### config.mk
export PLATFORM = ihp-sg13g2
export DESIGN_NAME = ota_trim_cal_ctrl
export DESIGN_NICKNAME = d
export VERILOG_FILES = /design/src/rtl/ota_ctrl_pkg.sv /design/src/rtl/sync2.sv /design/src/rtl/ota_trim_cal_ctrl.sv
export SDC_FILE = /design/constraint.sdc
export NUM_CORES = 1
export LEC_CHECK = 0
export ABC_AREA = 1
export BUFFER_PORTS_ARGS = -buffer_cell sg13g2_buf_2
export CAP_MARGIN = 40
export CORE_MARGIN = 22
export CORE_UTILIZATION = 62
export CTS_CLUSTER_SIZE = 4
export DETAILED_ROUTE_END_ITERATION = 10
export GPL_TIMING_DRIVEN = 0
export PLACE_DENSITY = 0.85
export SLEW_MARGIN = 15
export SYNTH_ARGS = -nofsm -noshare
export SYNTH_HDL_FRONTEND = slang
export SYNTH_SLANG_ARGS = --single-unit
### constraint.sdc
create_clock -name clk -period 3.9 [get_ports clk]
set_clock_uncertainty 0.05 [all_clocks]
set_input_delay 0.78 -clock clk [delete_from_list [all_inputs] [get_ports clk]]
set_output_delay 0.78 -clock clk [all_outputs]
set_load 0.005 [all_outputs]
### src/rtl/ota_ctrl_pkg.sv
// Shared definitions for the OTA trim calibration controller: the sequencer
// state type, vote/settle constants and the trim-DAC midcode helper.
package ota_ctrl_pkg;

    typedef enum logic [2:0] {
        ST_IDLE   = 3'd0,
        ST_SETTLE = 3'd1,
        ST_SAMPLE = 3'd2,
        ST_DECIDE = 3'd3,
        ST_DONE   = 3'd4
    } state_t;

    // Shortest settle wait; covers the two-flop comparator synchronizer.
    localparam int MIN_SETTLE = 2;

    // Comparator samples taken per SAR bit (majority voted).
    localparam int NUM_VOTES = 3;

    // Midcode of a w-bit trim DAC: MSB set, all other bits clear.
    function automatic int unsigned midcode(input int unsigned w);
        return 32'd1 << (w - 1);
    endfunction

endpackage

### src/rtl/sync2.sv
// Two-flop synchronizer for asynchronous analog-return nets (comparator
// outputs and similar). Both flops clear on reset.
module sync2 (
    input  logic clk,
    input  logic rst,
    input  logic d,
    output logic q
);

    logic r_meta;
    logic r_sync;

    // Double-register the asynchronous input into the clk domain.
    always_ff @(posedge clk) begin
        if (rst) begin
            r_meta <= 1'b0;
            r_sync <= 1'b0;
        end else begin
            r_meta <= d;
            r_sync <= r_meta;
        end
    end

    assign q = r_sync;

endmodule

### src/rtl/ota_trim_cal_ctrl.sv
// OTA offset calibration sequencer. Enables the OTA, shorts its inputs and
// runs a SAR search on the trim-DAC code using majority-voted comparator
// samples taken after a programmable settle time. The finished code is held
// on trim_out with trim_valid; abort restores the last good result.
//
// Control protocol: start is a one-cycle request honoured only in IDLE and
// ignored when abort is high in the same cycle; abort ends any busy state
// except DONE; done pulses for exactly one cycle when a run completes.
module ota_trim_cal_ctrl
    import ota_ctrl_pkg::*;
#(
    parameter int TRIM_W   = 6,
    parameter int SETTLE_W = 8
) (
    input  logic                clk,
    input  logic                rst,
    input  logic                start,
    input  logic                abort,
    input  logic [SETTLE_W-1:0] settle_cycles,
    input  logic                cmp_in,
    output logic                ota_en,
    output logic                cal_short,
    output logic [TRIM_W-1:0]   trim_out,
    output logic                busy,
    output logic                done,
    output logic                trim_valid,
    output logic                err,
    output logic [2:0]          dbg_state
);

    localparam int                IDX_W     = (TRIM_W > 1) ? $clog2(TRIM_W) : 1;
    localparam logic [TRIM_W-1:0] MIDCODE   = TRIM_W'(midcode(TRIM_W));
    localparam logic [1:0]        VOTE_LAST = 2'(NUM_VOTES - 1);

    state_t              r_state;
    logic [SETTLE_W-1:0] r_settle_len;
    logic [SETTLE_W-1:0] r_cnt;
    logic [1:0]          r_vcnt;
    logic [2:0]          r_votes;
    logic [IDX_W-1:0]    r_idx;
    logic [TRIM_W-1:0]   r_work;
    logic [TRIM_W-1:0]   r_last_good;
    logic                r_valid_saved;
    logic                r_ota_en;
    logic                r_cal_short;
    logic [TRIM_W-1:0]   r_trim;
    logic                r_done;
    logic                r_trim_valid;
    logic                r_err;

    logic                w_cmp_s;
    logic                w_vote;
    logic                w_busy_abortable;
    logic [SETTLE_W-1:0] w_settle_clamped;
    logic [TRIM_W-1:0]   w_next_work;

    sync2 u_cmp_sync (
        .clk (clk),
        .rst (rst),
        .d   (cmp_in),
        .q   (w_cmp_s)
    );

    assign w_vote = (r_votes[0] & r_votes[1]) |
                    (r_votes[0] & r_votes[2]) |
                    (r_votes[1] & r_votes[2]);

    assign w_settle_clamped = (settle_cycles < SETTLE_W'(MIN_SETTLE)) ?
                              SETTLE_W'(MIN_SETTLE) : settle_cycles;

    // DONE is deliberately not abortable so a finished result always lands.
    assign w_busy_abortable = (r_state == ST_SETTLE) || (r_state == ST_SAMPLE) ||
                              (r_state == ST_DECIDE);

    // SAR step: drop the bit under test if the comparator says "too high",
    // then trial-set the next lower bit.
    always_comb begin
        w_next_work = r_work;
        if (w_vote) begin
            w_next_work[r_idx] = 1'b0;
        end
        if (r_idx != '0) begin
            w_next_work[r_idx - 1'b1] = 1'b1;
        end
    end

    // Calibration sequencer with registered outputs.
    always_ff @(posedge clk) begin
        if (rst) begin
            r_state       <= ST_IDLE;
            r_settle_len  <= SETTLE_W'(MIN_SETTLE);
            r_cnt         <= '0;
            r_vcnt        <= '0;
            r_votes       <= '0;
            r_idx         <= '0;
            r_work        <= MIDCODE;
            r_last_good   <= MIDCODE;
            r_valid_saved <= 1'b0;
            r_ota_en      <= 1'b0;
            r_cal_short   <= 1'b0;
            r_trim        <= MIDCODE;
            r_done        <= 1'b0;
            r_trim_valid  <= 1'b0;
            r_err         <= 1'b0;
        end else begin
            r_done <= 1'b0;
            if (abort && w_busy_abortable) begin
                r_state      <= ST_IDLE;
                r_cal_short  <= 1'b0;
                r_trim       <= r_last_good;
                r_trim_valid <= r_valid_saved;
                r_ota_en     <= r_valid_saved;
            end else begin
                case (r_state)
                    ST_IDLE: begin
                        if (start && !abort) begin
                            r_state       <= ST_SETTLE;
                            r_settle_len  <= w_settle_clamped;
                            r_cnt         <= '0;
                            r_work        <= MIDCODE;
                            r_trim        <= MIDCODE;
                            r_idx         <= IDX_W'(TRIM_W - 1);
                            r_err         <= 1'b0;
                            r_valid_saved <= r_trim_valid;
                            r_trim_valid  <= 1'b0;
                            r_ota_en      <= 1'b1;
                            r_cal_short   <= 1'b1;
                        end
                    end
                    ST_SETTLE: begin
                        if (r_cnt == r_settle_len - 1'b1) begin
                            r_state <= ST_SAMPLE;
                            r_cnt   <= '0;
                            r_vcnt  <= '0;
                        end else begin
                            r_cnt <= r_cnt + 1'b1;
                        end
                    end
                    ST_SAMPLE: begin
                        r_votes <= {r_votes[1:0], w_cmp_s};
                        if (r_vcnt == VOTE_LAST) begin
                            r_state <= ST_DECIDE;
                            r_vcnt  <= '0;
                        end else begin
                            r_vcnt <= r_vcnt + 1'b1;
                        end
                    end
                    ST_DECIDE: begin
                        r_work <= w_next_work;
                        r_trim <= w_next_work;
                        if (r_idx == '0) begin
                            r_state      <= ST_DONE;
                            r_done       <= 1'b1;
                            r_trim_valid <= 1'b1;
                            r_last_good  <= w_next_work;
                            r_cal_short  <= 1'b0;
                            r_err        <= (w_next_work == '0) ||
                                            (w_next_work == {TRIM_W{1'b1}});
                        end else begin
                            r_state <= ST_SETTLE;
                            r_idx   <= r_idx - 1'b1;
                            r_cnt   <= '0;
                        end
                    end
                    ST_DONE: begin
                        r_state <= ST_IDLE;
                    end
                    default: begin
                        r_state <= ST_IDLE;
                    end
                endcase
            end
        end
    end

    assign ota_en     = r_ota_en;
    assign cal_short  = r_cal_short;
    assign trim_out   = r_trim;
    assign busy       = (r_state != ST_IDLE);
    assign done       = r_done;
    assign trim_valid = r_trim_valid;
    assign err        = r_err;
    assign dbg_state  = r_state;

endmodule

-- After elaboration in Yosys (flattened, before gate mapping)
Index checks and enable logic that the tools add are counted.
W data, S select, Z words.
- logic and storage cells: 120
- register bits after elaboration: 53
- memory bits (writable): 0
- memory bits (read-only): 0
- bits of input ports: 13
- latch bits: 0
- memories kept: 0
- bitwise logic cells: 10
- reduce and logical (&&, ||, !) cells: 34
- shifts and indexed selects: 0
- $add $sub $neg: 4
- eq/ne operators: 13
- magnitude comparators: 5
- $mul: 0
- div/mod/pow operators: 0
- mux-type cells: 37
- operators by type and width (operator ; number):
    $mux W8 ; 4
    $mux W6 ; 4
    $pmux W8 S3 ; 1
    $reduce_and A3 Y1 ; 7
    $mux W3 ; 6
    $pmux W3 S4 ; 1
    $pmux W6 S2 ; 1
    $reduce_and A4 Y1 ; 3
    $reduce_bool A3 Y1 ; 4
    $mux W1 ; 11
    $add A8 B1 Y8 const B ; 1
    $eq A8 B8 Y1 ; 1
    $lt A3 B4 Y1 const B ; 2
    $lt A8 B2 Y1 const B ; 1
    $reduce_bool A2 Y1 ; 4
    $sub A8 B1 Y8 const B ; 1
    $and A6 B6 Y6 ; 1
    $demux W1 S3 ; 2
    $eq A3 B2 Y1 const B ; 2
    $eq A6 B6 Y1 const B ; 1
    $ge A3 B1 Y1 const B ; 2
    $logic_not A3 Y1 ; 2
    $logic_not A6 Y1 ; 1
    $ne A2 B1 Y1 const B ; 3
    22 further kinds ; 37

-- Longest topological paths before layout
Gate-level depths: netlist of the first run.
- depth after elaboration: 13
- mapped depth: 15
- mapped depth without buffers: 15

-- Cells and area by module
Synthesis of the first run repeated with hierarchy kept, for this count alone.
- cells, all modules: 353
- area total of the unflattened synthesis: 5071.0 um^2
- by module, submodules not included (module ; cells an instance ; area an instance (um^2) ; times used):
    ota_trim_cal_ctrl ; 346 ; 4929.5 ; 1
    sync2 ; 7 ; 141.5 ; 1

-- Worst setup path after synthesis of the first run
Ideal clock, no wire load.
- path type: in2reg
- start: input abort
- end: register r_cnt[7]
- library setup time: 0.125 ns
- cell stages on the path: 9
- arrival: 1.486 ns
- buffers on the path: 0
- setup slack: 2.239 ns
- path through: inv_1 a21oi_1 nor2_1 nand2_1 inv_2 and3_1 nand2_1 xor2_1 nor2_1
- cells in the longest elaborated chain, start to end: 4
- elaborated cells on any way between the ends: 6
- those cells by class: eq/ne (1); bitwise (1); reduce/logical (4)
- RTL lines (element ; RTL line ; text):
    start: declaration ; ota_trim_cal_ctrl.sv:18 ; input logic abort,
    $logic_not A1 Y1 ; ota_trim_cal_ctrl.sv:116 ; if (start && !abort) begin
    $logic_and A1 B1 Y1 ; ota_trim_cal_ctrl.sv:116 ;
    $ne A2 B2 Y1 (no line) ; -- ;
    $reduce_and A4 Y1 (no line) * ; -- ;
    end signal: assignment ; ota_trim_cal_ctrl.sv:136 ; r_cnt <= r_cnt + 1'b1;
    end: declaration ; ota_trim_cal_ctrl.sv:37 ; logic [SETTLE_W-1:0] r_cnt;
Mark *: on every way between the ends. The rest lies on a longest branch, timed or not.
A chain may end at the register's enable or synchronous reset.

-- Final worst setup path of the first run
- start: input abort
- end: register r_trim[5] (netlist: trim_out[5])
- cells in the longest elaborated chain, start to end: 4
- elaborated cells on any way between the ends: 7
- those cells by class: eq/ne (1); mux (1); reduce/logical (5)
- RTL lines (element ; RTL line ; text):
    $logic_not A1 Y1 ; ota_trim_cal_ctrl.sv:116 ;
    $logic_and A1 B1 Y1 ; ota_trim_cal_ctrl.sv:116 ;
    $ne A3 B3 Y1 (no line) ; -- ;
    $reduce_and A2 Y1 (no line) ; -- ;
    end signal: assignment ; ota_trim_cal_ctrl.sv:110 ; r_trim <= r_last_good;
    end signal: assignment ; ota_trim_cal_ctrl.sv:150 ; r_trim <= w_next_work;
    end: declaration ; ota_trim_cal_ctrl.sv:46 ; logic [TRIM_W-1:0] r_trim;
Parallel ways exist; a longest one is shown, timed or not.

==> flow_metrics.env, run 1 <==
export IMPL_status="complete, no violations"
export IMPL_startpoint_type="input pin"
export IMPL_crit_chain="buf_2 > inv_1 > nand3_1 > buf_2 > buf_1 > nand2_1 > nand2_1 > buf_2 > buf_1 > nand2b_1 > nand4_1"
export IMPL_dr_wl_metal3_um=3950
export IMPL_place_ws_ns=1.77
export IMPL_drv_slew=0
export IMPL_port_buffers=27
export IMPL_netSwitchingPower_mw=0.354
export IMPL_nWellTaps=0
export IMPL_worst_ep_arrival_time_ns=1.99
export IMPL_synth_area_top_cells="dfrbpq_1, nand2_1, a21oi_1, o21ai_1, nor2_1"
export IMPL_swShare_pct=25.8
export IMPL_finalWirelength_um=9330
export IMPL_placed_area_mm2=0.00576
export IMPL_setup_tns_ns=0
export IMPL_antenna_found_initial=0
export IMPL_critPathCaptureType="flip-flop"
export IMPL_setup_ws_ns=1.96
export IMPL_cts_resized=0
export IMPL_finalSetupViolations=0
export IMPL_peakVddDrop_mv=2.70
export IMPL_cts_setup_buffers=0
export IMPL_place_inst=437
export IMPL_start_util_pct=64.7
export IMPL_coreArea_mm2=0.00785
export IMPL_postCtsHoldBufs=0
export IMPL_layout_cells_non_filler=449
export IMPL_reg2reg_depth=12
export IMPL_synth_seq_area_share_pct=51.1
export IMPL_synth_cell_types=25
export IMPL_drt_first_iter_violations=164
export IMPL_yosysTopAreaCellShare_pct=51.1
export IMPL_mappedNetlistArea_mm2=0.00508
export IMPL_wl_per_cell_um=20.8
export IMPL_r2r_start="dbg_state[1]"
export IMPL_drc=0
export IMPL_multi_input_area_mm2=0.00218
export IMPL_worstReg2RegEnd="r_idx[0]"
export IMPL_path_max_fanout=8
export IMPL_dr_pass1_iters=4
export IMPL_dieHeight_um=135
export IMPL_min_period_ns=1.94
export IMPL_cp_depth=11
export IMPL_clk_latency_ns=0.23
export IMPL_crit_buf_inv=6
export IMPL_r2r_slack_ns=2.21
export IMPL_stdcell_area_mm2=0.00591
export IMPL_fmax_mhz=517
export IMPL_hold_violations=0
export IMPL_critPathKind="in -> reg"
export IMPL_power_per_cell_area_mw_per_mm2=233
export IMPL_crit_path_max_incr_delay_ns=0.18
export IMPL_seq_area_mm2=0.00260
export IMPL_endpoint="trim_out[5]"
export IMPL_yosys_area_top_type="dfrbpq_1"
export IMPL_ys_warn_count=1
export IMPL_finalPower_mw=1.37
export IMPL_vias=2519
export IMPL_crit_top_cell="buf_2"
export IMPL_numCtsBuffers=9
export IMPL_pwr_share_seq_pct=62.2
export IMPL_antenna_cells=0
export IMPL_syn_area_per_cell_um2=14.5
export IMPL_drtAntennaViolNets=0
export IMPL_crit_slowest_cell="buf_1"
export IMPL_clockPowerShare_pct=14.6
export IMPL_nNetsFinal=461
export IMPL_pwr_share_comb_pct=23.3
export IMPL_drive_above_1_share_pct=12.2
export IMPL_critPathRequiredTime_ns=3.95
export IMPL_dp_hpwl_um=7540
export IMPL_grt_max_degree=9
export IMPL_clk_pin_slew_ns=0.05
export IMPL_die_x_um=135
export IMPL_h_tree_depth=3
export IMPL_min_period_over_period_pct=49.6
export IMPL_rsz0062_at_grt="false"
export IMPL_std_cell_rows=23
export IMPL_wl_metal2_um=4990
export IMPL_grtUsageTotal_pct=7.46
export IMPL_viasPerCell=5.61
export IMPL_gr_total_overflow=0
export IMPL_critPathTopFamily="buffers and inverters"
export IMPL_cap_violations=0
export IMPL_slew_headroom_pct=87.1
export IMPL_cts_sinks=53
export IMPL_p_leak_nw=144
export IMPL_cts_tree="built"
export IMPL_first_global_vias=2518
export IMPL_die_area_mm2=0.0181
export IMPL_drv_fanout=0
export IMPL_clk_path_buf_depth=2
export IMPL_syn_to_final_growth_pct=16.3
export IMPL_grt_pass1_wl_um=15100
export IMPL_synthCells=350
export IMPL_worst_pin_slew_ns=0.323
export IMPL_ys_ff_latch=53
export IMPL_num_fill_cells=373
export IMPL_hp_class="reg -> reg"
export IMPL_cts_root_buf="buf_4"
export IMPL_intPower_mw=1.02
export IMPL_io_pin_count=28
export IMPL_crit_start="abort"
export IMPL_globalplace_congestion=0.480
export IMPL_wl_metal4_um=383
==> per-layer routing <==
metal	part of all wire, %	GRT usage [%]
Metal2	53	20.0
Metal3	42	10.9
Metal4	4.1	0.106
Metal5	0.064	0
==> flip-flops by register name, indices dropped and copies added (netlist names), 2 cells and up <==
register and count:
r_idx 3, r_votes 3, r_last_good 6, r_work 6, r_vcnt 2, dbg_state 3, r_cnt 8, trim_out 6
r_settle_len 8
==> worst register-to-register path, stage by stage (launching register included) <==
cell and delay, ns:
dfrbpq_1 0.22, inv_1 0.08, nand2b_1 0.11, nor2_1 0.11, nand3_1 0.09, buf_2 0.10
buf_1 0.16, nand2_1 0.08, nand2_1 0.08, buf_2 0.10, buf_1 0.15, o21ai_1 0.13
a21oi_1 0.09
==> synthesized netlist by cell type <==
cell type   n
nand3_1    17
nand2b_1    8
and3_1      2
xor2_1      2
nor3_2      4
a21o_1      2
inv_2       2
a221oi_1    2
nor2b_1     7
buf_1       4
dfrbpq_1   53
nand2_2     8
xnor2_1     6
nor2_2      2
nand2_1    66
o21ai_1    29
tiehi       1
a21oi_1    37
inv_1      41
nor4_1      1
nor2_1     36
nand4_1     3
buf_2       3
a22oi_1     6
nor3_1      8
==> cell type report <==
| cell class | count | share of cell area (%) |
|---|---|---|
| multi-input cells | 246 | 36.9 |
| inverters | 43 | 4.02 |
| plain buffers | 7 | 0.952 |
| clock inverters | 3 | 0.276 |
| tie cells | 53 | 6.51 |
| repair buffers | 35 | 5.13 |
| flip-flops and latches | 53 | 44.0 |
| clock buffers | 9 | 2.21 |
==> how the worst min path moves through the flow <==
stage                 startpoint           end  cells after the start
2_1_floorplan  u_cmp_sync.r_meta  u_cmp_sync.q                      1
6_report       u_cmp_sync.r_meta  u_cmp_sync.q                      1
3_3_place_gp   u_cmp_sync.r_meta  u_cmp_sync.q                      1
4_1_cts        u_cmp_sync.r_meta  u_cmp_sync.q                      1
3_5_place_dp   u_cmp_sync.r_meta  u_cmp_sync.q                      1
5_1_grt        u_cmp_sync.r_meta  u_cmp_sync.q                      1
==> cells in the final DEF (no fill, tap or decap), types with 6 or more instances in the layout <==
master	Yosys	routed
a21oi_1	37	37
a22oi_1	6	6
buf_1	4	12
buf_2	3	30
buf_4	0	9
dfrbpq_1	53	53
inv_1	41	44
nand2_1	66	66
nand2_2	8	8
nand2b_1	8	8
nand3_1	17	17
nor2_1	36	36
nor2b_1	7	7
nor3_1	8	8
o21ai_1	29	29
tiehi	1	53
xnor2_1	6	6
==> logic make-up (layout without fill, tap and decap cells) <==
logic type	Yosys count	in the layout	synth area share (%)
compound gates	76	76	14.1
simple gates	162	162	26.5
xor+xnor	8	8	2.29
buf+inv	50	97	5.79
flops	53	53	51.1
other cells	1	53	0.143
==> power groups by stage <==
stage	combinational (mW)	clock (mW)	sequential (mW)
floorplan	0.220	0	0.857
global placement	0.297	0	0.863
detailed placement	0.314	0	0.866
CTS	0.315	0.206	0.855
global route	0.360	0.224	0.859
finish	0.320	0.200	0.854
==> metrics by stage <==
stage	util (%)	hold slack, ns
finish	75.3	0.221
global route	75.3	0.235
CTS	75.3	0.226
detailed placement	73.4	0.212
global placement	72.7	0.197
floorplan	-	0.196
(Power assumes the default switching activity.)
==> run 2: changes to the inputs <==
--- a/config.mk
+++ b/config.mk
@@ -9,11 +9,11 @@
 export BUFFER_PORTS_ARGS = -buffer_cell sg13g2_buf_2
 export CAP_MARGIN = 40
 export CORE_MARGIN = 22
-export CORE_UTILIZATION = 62
+export CORE_UTILIZATION = 59
 export CTS_CLUSTER_SIZE = 4
 export DETAILED_ROUTE_END_ITERATION = 10
 export GPL_TIMING_DRIVEN = 0
-export PLACE_DENSITY = 0.85
+export PLACE_DENSITY = 0.82
 export SLEW_MARGIN = 15
 export SYNTH_ARGS = -nofsm -noshare
 export SYNTH_HDL_FRONTEND = slang
==> constraint.sdc (replaced) <==
create_clock -name clk -period 1.8 [get_ports clk]
set_clock_uncertainty 0.05 [all_clocks]
set_input_delay 0.36 -clock clk [delete_from_list [all_inputs] [get_ports clk]]
set_output_delay 0.36 -clock clk [all_outputs]
set_load 0.005 [all_outputs]
==> flow_metrics.env, run 2 (synthesis results as in run 1) <==
export IMPL_syn_to_final_growth_pct=16.3
export IMPL_postCtsHoldBufs=0
export IMPL_finalWirelength_um=9150
export IMPL_layout_cells_non_filler=449
export IMPL_cts_root_buf="buf_4"
export IMPL_critPathKind="reg -> reg"
export IMPL_wl_per_cell_um=20.4
export IMPL_first_global_vias=2432
export IMPL_crit_path_max_incr_delay_ns=0.22
export IMPL_nWellTaps=0
export IMPL_intPower_mw=2.21
export IMPL_vias=2472
export IMPL_start_util_pct=60.4
export IMPL_pwr_share_comb_pct=23.0
export IMPL_peakVddDrop_mv=5.56
export IMPL_slew_headroom_pct=86.3
export IMPL_drv_fanout=0
export IMPL_crit_slowest_cell="dfrbpq_1"
export IMPL_fmax_mhz=604
export IMPL_clk_latency_ns=0.23
export IMPL_min_period_over_period_pct=92.0
export IMPL_path_max_fanout=8
export IMPL_cts_setup_buffers=0
export IMPL_final_cell_mix="nand2_1, dfrbpq_1, tiehi"
export IMPL_hp_class="reg -> reg"
export IMPL_cts_tree="built"
export IMPL_critPathTopFamily="simple AND/OR/NAND/NOR gates"
export IMPL_swShare_pct=25.8
export IMPL_layout_commonest_cell="nand2_1"
export IMPL_die_area_mm2=0.0187
export IMPL_antenna_found_initial=0
export IMPL_largestRegisters="r_cnt: 8 flops, r_settle_len: 8 flops"
export IMPL_nNetsFinal=461
export IMPL_finalSetupViolations=0
export IMPL_grt_max_degree=9
export IMPL_coreArea_mm2=0.00840
export IMPL_cap_violations=0
export IMPL_critPathCaptureType="flip-flop"
export IMPL_netSwitchingPower_mw=0.770
export IMPL_status="complete, no violations"
export IMPL_drtAntennaViolNets=0
export IMPL_cts_resized=0
export IMPL_final_core_util_pct=70.3
export IMPL_globalplace_congestion=0.480
export IMPL_dr_pass1_iters=4
export IMPL_numCtsBuffers=9
export IMPL_h_tree_depth=3
export IMPL_critPathRequiredTime_ns=1.84
export IMPL_clk_path_buf_depth=2
export IMPL_hold_violations=0
export IMPL_antenna_cells=0
export IMPL_port_buffers=27
export IMPL_drc=0
export IMPL_worst_ep_arrival_time_ns=1.70
export IMPL_drv_slew=0
export IMPL_crit_top_cell="buf_2"
export IMPL_crit_chain="inv_1 > nand2b_1 > nor2_1 > nand3_1 > buf_2 > buf_2 > nand2_1 > nand2_1 > buf_2 > buf_1 > nor2_1 > nand3_1 > a21oi_1"
export IMPL_gr_total_overflow=0
export IMPL_p_leak_nw=175
export IMPL_rsz0062_at_grt="false"
export IMPL_dp_hpwl_um=7290
export IMPL_place_inst=437
export IMPL_die_x_um=137
export IMPL_drt_first_iter_violations=154
export IMPL_min_period_ns=1.66
export IMPL_crit_buf_inv=5
export IMPL_cts_sinks=53
export IMPL_pwr_share_seq_pct=62.2
export IMPL_setup_tns_ns=0
export IMPL_clockPowerShare_pct=14.9
export IMPL_grt_pass1_wl_um=14700
export IMPL_worst_pin_slew_ns=0.343
export IMPL_io_pin_count=28
export IMPL_grtUsageTotal_pct=7.08
export IMPL_viasPerCell=5.51
export IMPL_drive_above_1_share_pct=12.5
export IMPL_startpoint_type="flip-flop"
export IMPL_whs_ns=0.211
export IMPL_dieHeight_um=137
export IMPL_power_per_cell_area_mw_per_mm2=505
export IMPL_clk_pin_slew_ns=0.05
export IMPL_std_cell_rows=24
-- run 2: cell count changes in the layout (fill, tap and decap cells not counted) --
cell / delta
buf_2: +1
buf_1: -1
-- run 2: final cells by class --
class | count | area [um2]
clock inverters | 3 | 16.3
repair buffers | 35 | 305
fillers | 436 | 2500
clock buffers | 9 | 131
plain buffers | 7 | 56.2
multi-input cells | 246 | 2180
tie cells | 53 | 385
inverters | 43 | 238
flip-flops and latches | 53 | 2600
-- run 2: power by group through the flow --
stage / clock [mW] / sequential (mW) / combinational [mW]
after CTS: 0.453 / 1.85 / 0.679
after global routing: 0.498 / 1.86 / 0.774
final: 0.443 / 1.85 / 0.684
after global placement: 0 / 1.87 / 0.640
after detailed placement: 0 / 1.88 / 0.674
after floorplan: 0 / 1.86 / 0.477
-- run 2: worst reg2reg max path: stages, from the launching register on --
cell and delay [ns]:
dfrbpq_1 0.22, inv_1 0.08, nand2b_1 0.09, nor2_1 0.09
nand3_1 0.09, buf_2 0.11, buf_2 0.12, nand2_1 0.06
nand2_1 0.10, buf_2 0.11, buf_1 0.14, nor2_1 0.08
nand3_1 0.10, a21oi_1 0.08
-- run 2: stage by stage --
step | worst slack [ns] | area [um2] | power, mW
final | 0.145 | 5910 | 2.98
after global routing | 0.0205 | 5910 | 3.13
after CTS | 0.120 | 5910 | 2.99
after detailed placement | 0.0313 | 5760 | 2.55
after global placement | 0.262 | 5700 | 2.51
after floorplan | 0.559 | 5460 | 2.33
-- run 2: path summary, 6_finish.rpt --
kind,start,end,slack (ns),depth (start not counted)
setup / recovery,dbg_state[1],err,0.14,13
setup reg to reg,dbg_state[1],err,0.14,13
hold / removal,u_cmp_sync.r_meta,u_cmp_sync.q,0.21,1
hold reg to reg,u_cmp_sync.r_meta,u_cmp_sync.q,0.21,1
-- run 2: layer usage --
layer   routed length [um]  GRT usage [%]
Metal5                   0              0
Metal4                 341              0
Metal3                3860           10.6
Metal2                4950           18.8
==> run 3: changes to the inputs <==
--- a/config.mk
+++ b/config.mk
@@ -6,14 +6,17 @@
 export NUM_CORES = 1
 export LEC_CHECK = 0
 export ABC_AREA = 1
-export BUFFER_PORTS_ARGS = -buffer_cell sg13g2_buf_2
 export CAP_MARGIN = 40
+export CELL_PAD_IN_SITES_DETAIL_PLACEMENT = 0
+export CELL_PAD_IN_SITES_GLOBAL_PLACEMENT = 1
 export CORE_MARGIN = 22
-export CORE_UTILIZATION = 59
+export CORE_UTILIZATION = 49
+export CTS_BUF_LIST = sg13g2_buf_16
 export CTS_CLUSTER_SIZE = 4
 export DETAILED_ROUTE_END_ITERATION = 10
+export DONT_BUFFER_PORTS = 1
 export GPL_TIMING_DRIVEN = 0
-export PLACE_DENSITY = 0.82
+export PLACE_DENSITY_LB_ADDON = 0.1
 export SLEW_MARGIN = 15
 export SYNTH_ARGS = -nofsm -noshare
 export SYNTH_HDL_FRONTEND = slang
==> flow_metrics.env, run 3 (synthesis results as in run 1) <==
export IMPL_clk_latency_ns=0.16
export IMPL_finalPower_mw=3.56
export IMPL_die_x_um=146
export IMPL_place_ws_ns=0.184
export IMPL_setup_tns_ns=0
export IMPL_critPathTopFamily="simple AND/OR/NAND/NOR gates"
export IMPL_min_from="u_cmp_sync.r_meta"
export IMPL_layout_commonest_cell="nand2_1"
export IMPL_largestRegisters="r_cnt: 8 flops, r_settle_len: 8 flops"
export IMPL_io_pin_count=28
export IMPL_h_tree_depth=3
export IMPL_antenna_cells=0
export IMPL_critPathCaptureType="flip-flop"
export IMPL_whs_endpoint="u_cmp_sync.q"
export IMPL_drv_slew=0
export IMPL_r2r_slack_ns=0.18
export IMPL_nNetsFinal=434
export IMPL_syn_to_final_growth_pct=17.0
export IMPL_worstReg2RegEnd="r_cnt[7]"
export IMPL_wl_per_cell_um=21.9
export IMPL_cts_setup_buffers=0
export IMPL_cts_root_buf="buf_16"
export IMPL_viasPerCell=5.52
export IMPL_antenna_found_initial=0
export IMPL_crit_path_max_incr_delay_ns=0.21
export IMPL_drive_above_1_share_pct=6.87
export IMPL_vias=2330
export IMPL_power_per_cell_area_mw_per_mm2=600
export IMPL_clk_pin_slew_ns=0.02
export IMPL_hold_violations=0
export IMPL_layout_cells_non_filler=422
export IMPL_p_leak_nw=276
export IMPL_start_util_pct=51.0
export IMPL_reg2reg_depth=12
export IMPL_crit_chain="inv_1 > a21oi_1 > nand2_2 > inv_2 > buf_1 > nor2_1 > nand2_1 > inv_2 > and3_1 > nand2_1 > xor2_1 > nor2_1"
export IMPL_globalplace_congestion=0.474
export IMPL_setup_ws_ns=0.182
export IMPL_worst_pin_slew_ns=0.339
export IMPL_place_inst=410
export IMPL_hp_class="reg -> reg"
export IMPL_min_period_over_period_pct=89.9
export IMPL_postCtsHoldBufs=0
export IMPL_critPathKind="reg -> reg"
export IMPL_finalSetupViolations=0
export IMPL_numCtsBuffers=9
export IMPL_min_period_ns=1.62
export IMPL_final_core_util_pct=59.7
export IMPL_whs_ns=0.209
export IMPL_crit_slowest_cell="dfrbpq_1"
export IMPL_std_cell_rows=26
export IMPL_drtAntennaViolNets=0
export IMPL_fmax_mhz=618
export IMPL_worst_ep_arrival_time_ns=1.60
export IMPL_status="complete, no violations"
export IMPL_clk_path_buf_depth=2
export IMPL_nWellTaps=0
export IMPL_critPathRequiredTime_ns=1.78
export IMPL_grtUsageTotal_pct=6.19
export IMPL_coreArea_mm2=0.00995
export IMPL_cts_resized=0
export IMPL_hold_depth=1
export IMPL_placed_area_mm2=0.00551
export IMPL_cts_tree="built"
export IMPL_dp_hpwl_um=7460
export IMPL_stdcell_area_mm2=0.00594
export IMPL_grt_pass1_wl_um=14400
export IMPL_startpoint_type="flip-flop"
export IMPL_die_area_mm2=0.0213
export IMPL_gr_total_overflow=0
export IMPL_dieHeight_um=146
export IMPL_port_buffers=0
export IMPL_path_max_fanout=8
export IMPL_first_global_vias=2278
export IMPL_final_cell_mix="nand2_1, dfrbpq_1, tiehi"
export IMPL_drc=0
export IMPL_finalWirelength_um=9260
export IMPL_peakVddDrop_mv=5.74
export IMPL_cts_sinks=53
export IMPL_rsz0062_at_grt="false"
export IMPL_dr_pass1_iters=4
export IMPL_slew_headroom_pct=86.5
export IMPL_cap_violations=0
export IMPL_drv_fanout=0
export IMPL_grt_max_degree=9
export IMPL_crit_buf_inv=4
export IMPL_r2r_start="dbg_state[1]"
export IMPL_drt_first_iter_violations=112
==> run 3: cell count changes in the layout (fill, tap and decap cells not counted) <==
cell	change
buf_2	-27
buf_16	+9
buf_4	-9
==> run 3: routing by layer <==
metal	routed length [um]	share of wire (%)	track usage (%)	vias up
Metal1	-	-	-	1278
Metal2	5370	58	17.2	1024
Metal3	3660	40	8.63	28
Metal4	223	2.4	0	0
Metal5	0	0	0	-
==> run 3: cell type report <==
| type | instances | area [um2] |
|---|---|---|
| Buffer | 7 | 56.2 |
| Clock buffer | 9 | 408 |
| Clock inverter | 3 | 16.3 |
| Fill cell | 542 | 4010 |
| Inverter | 43 | 238 |
| Multi-Input combinational cell | 246 | 2180 |
| Sequential cell | 53 | 2600 |
| Tie cell | 53 | 385 |
| Timing Repair Buffer | 8 | 59.9 |
==> run 3: worst max-delay path by stage <==
stage / depth (start not counted) / slack (ns) / to / from
after CTS: 12 / 0.17 / r_idx[0] / dbg_state[1]
after global placement: 11 / 0.35 / r_cnt[7] / dbg_state[1]
after floorplan: 9 / 0.56 / r_cnt[7] / abort
final: 12 / 0.18 / r_cnt[7] / dbg_state[1]
after detailed placement: 12 / 0.18 / r_idx[0] / dbg_state[1]
after global routing: 12 / 0.02 / r_cnt[7] / dbg_state[1]
==> run 3: where the power goes <==
group / internal (mW) / switching, mW / total [mW]
sequential: 1.79 / 0.0766 / 1.87
combinational: 0.202 / 0.426 / 0.628
clock: 0.731 / 0.334 / 1.06
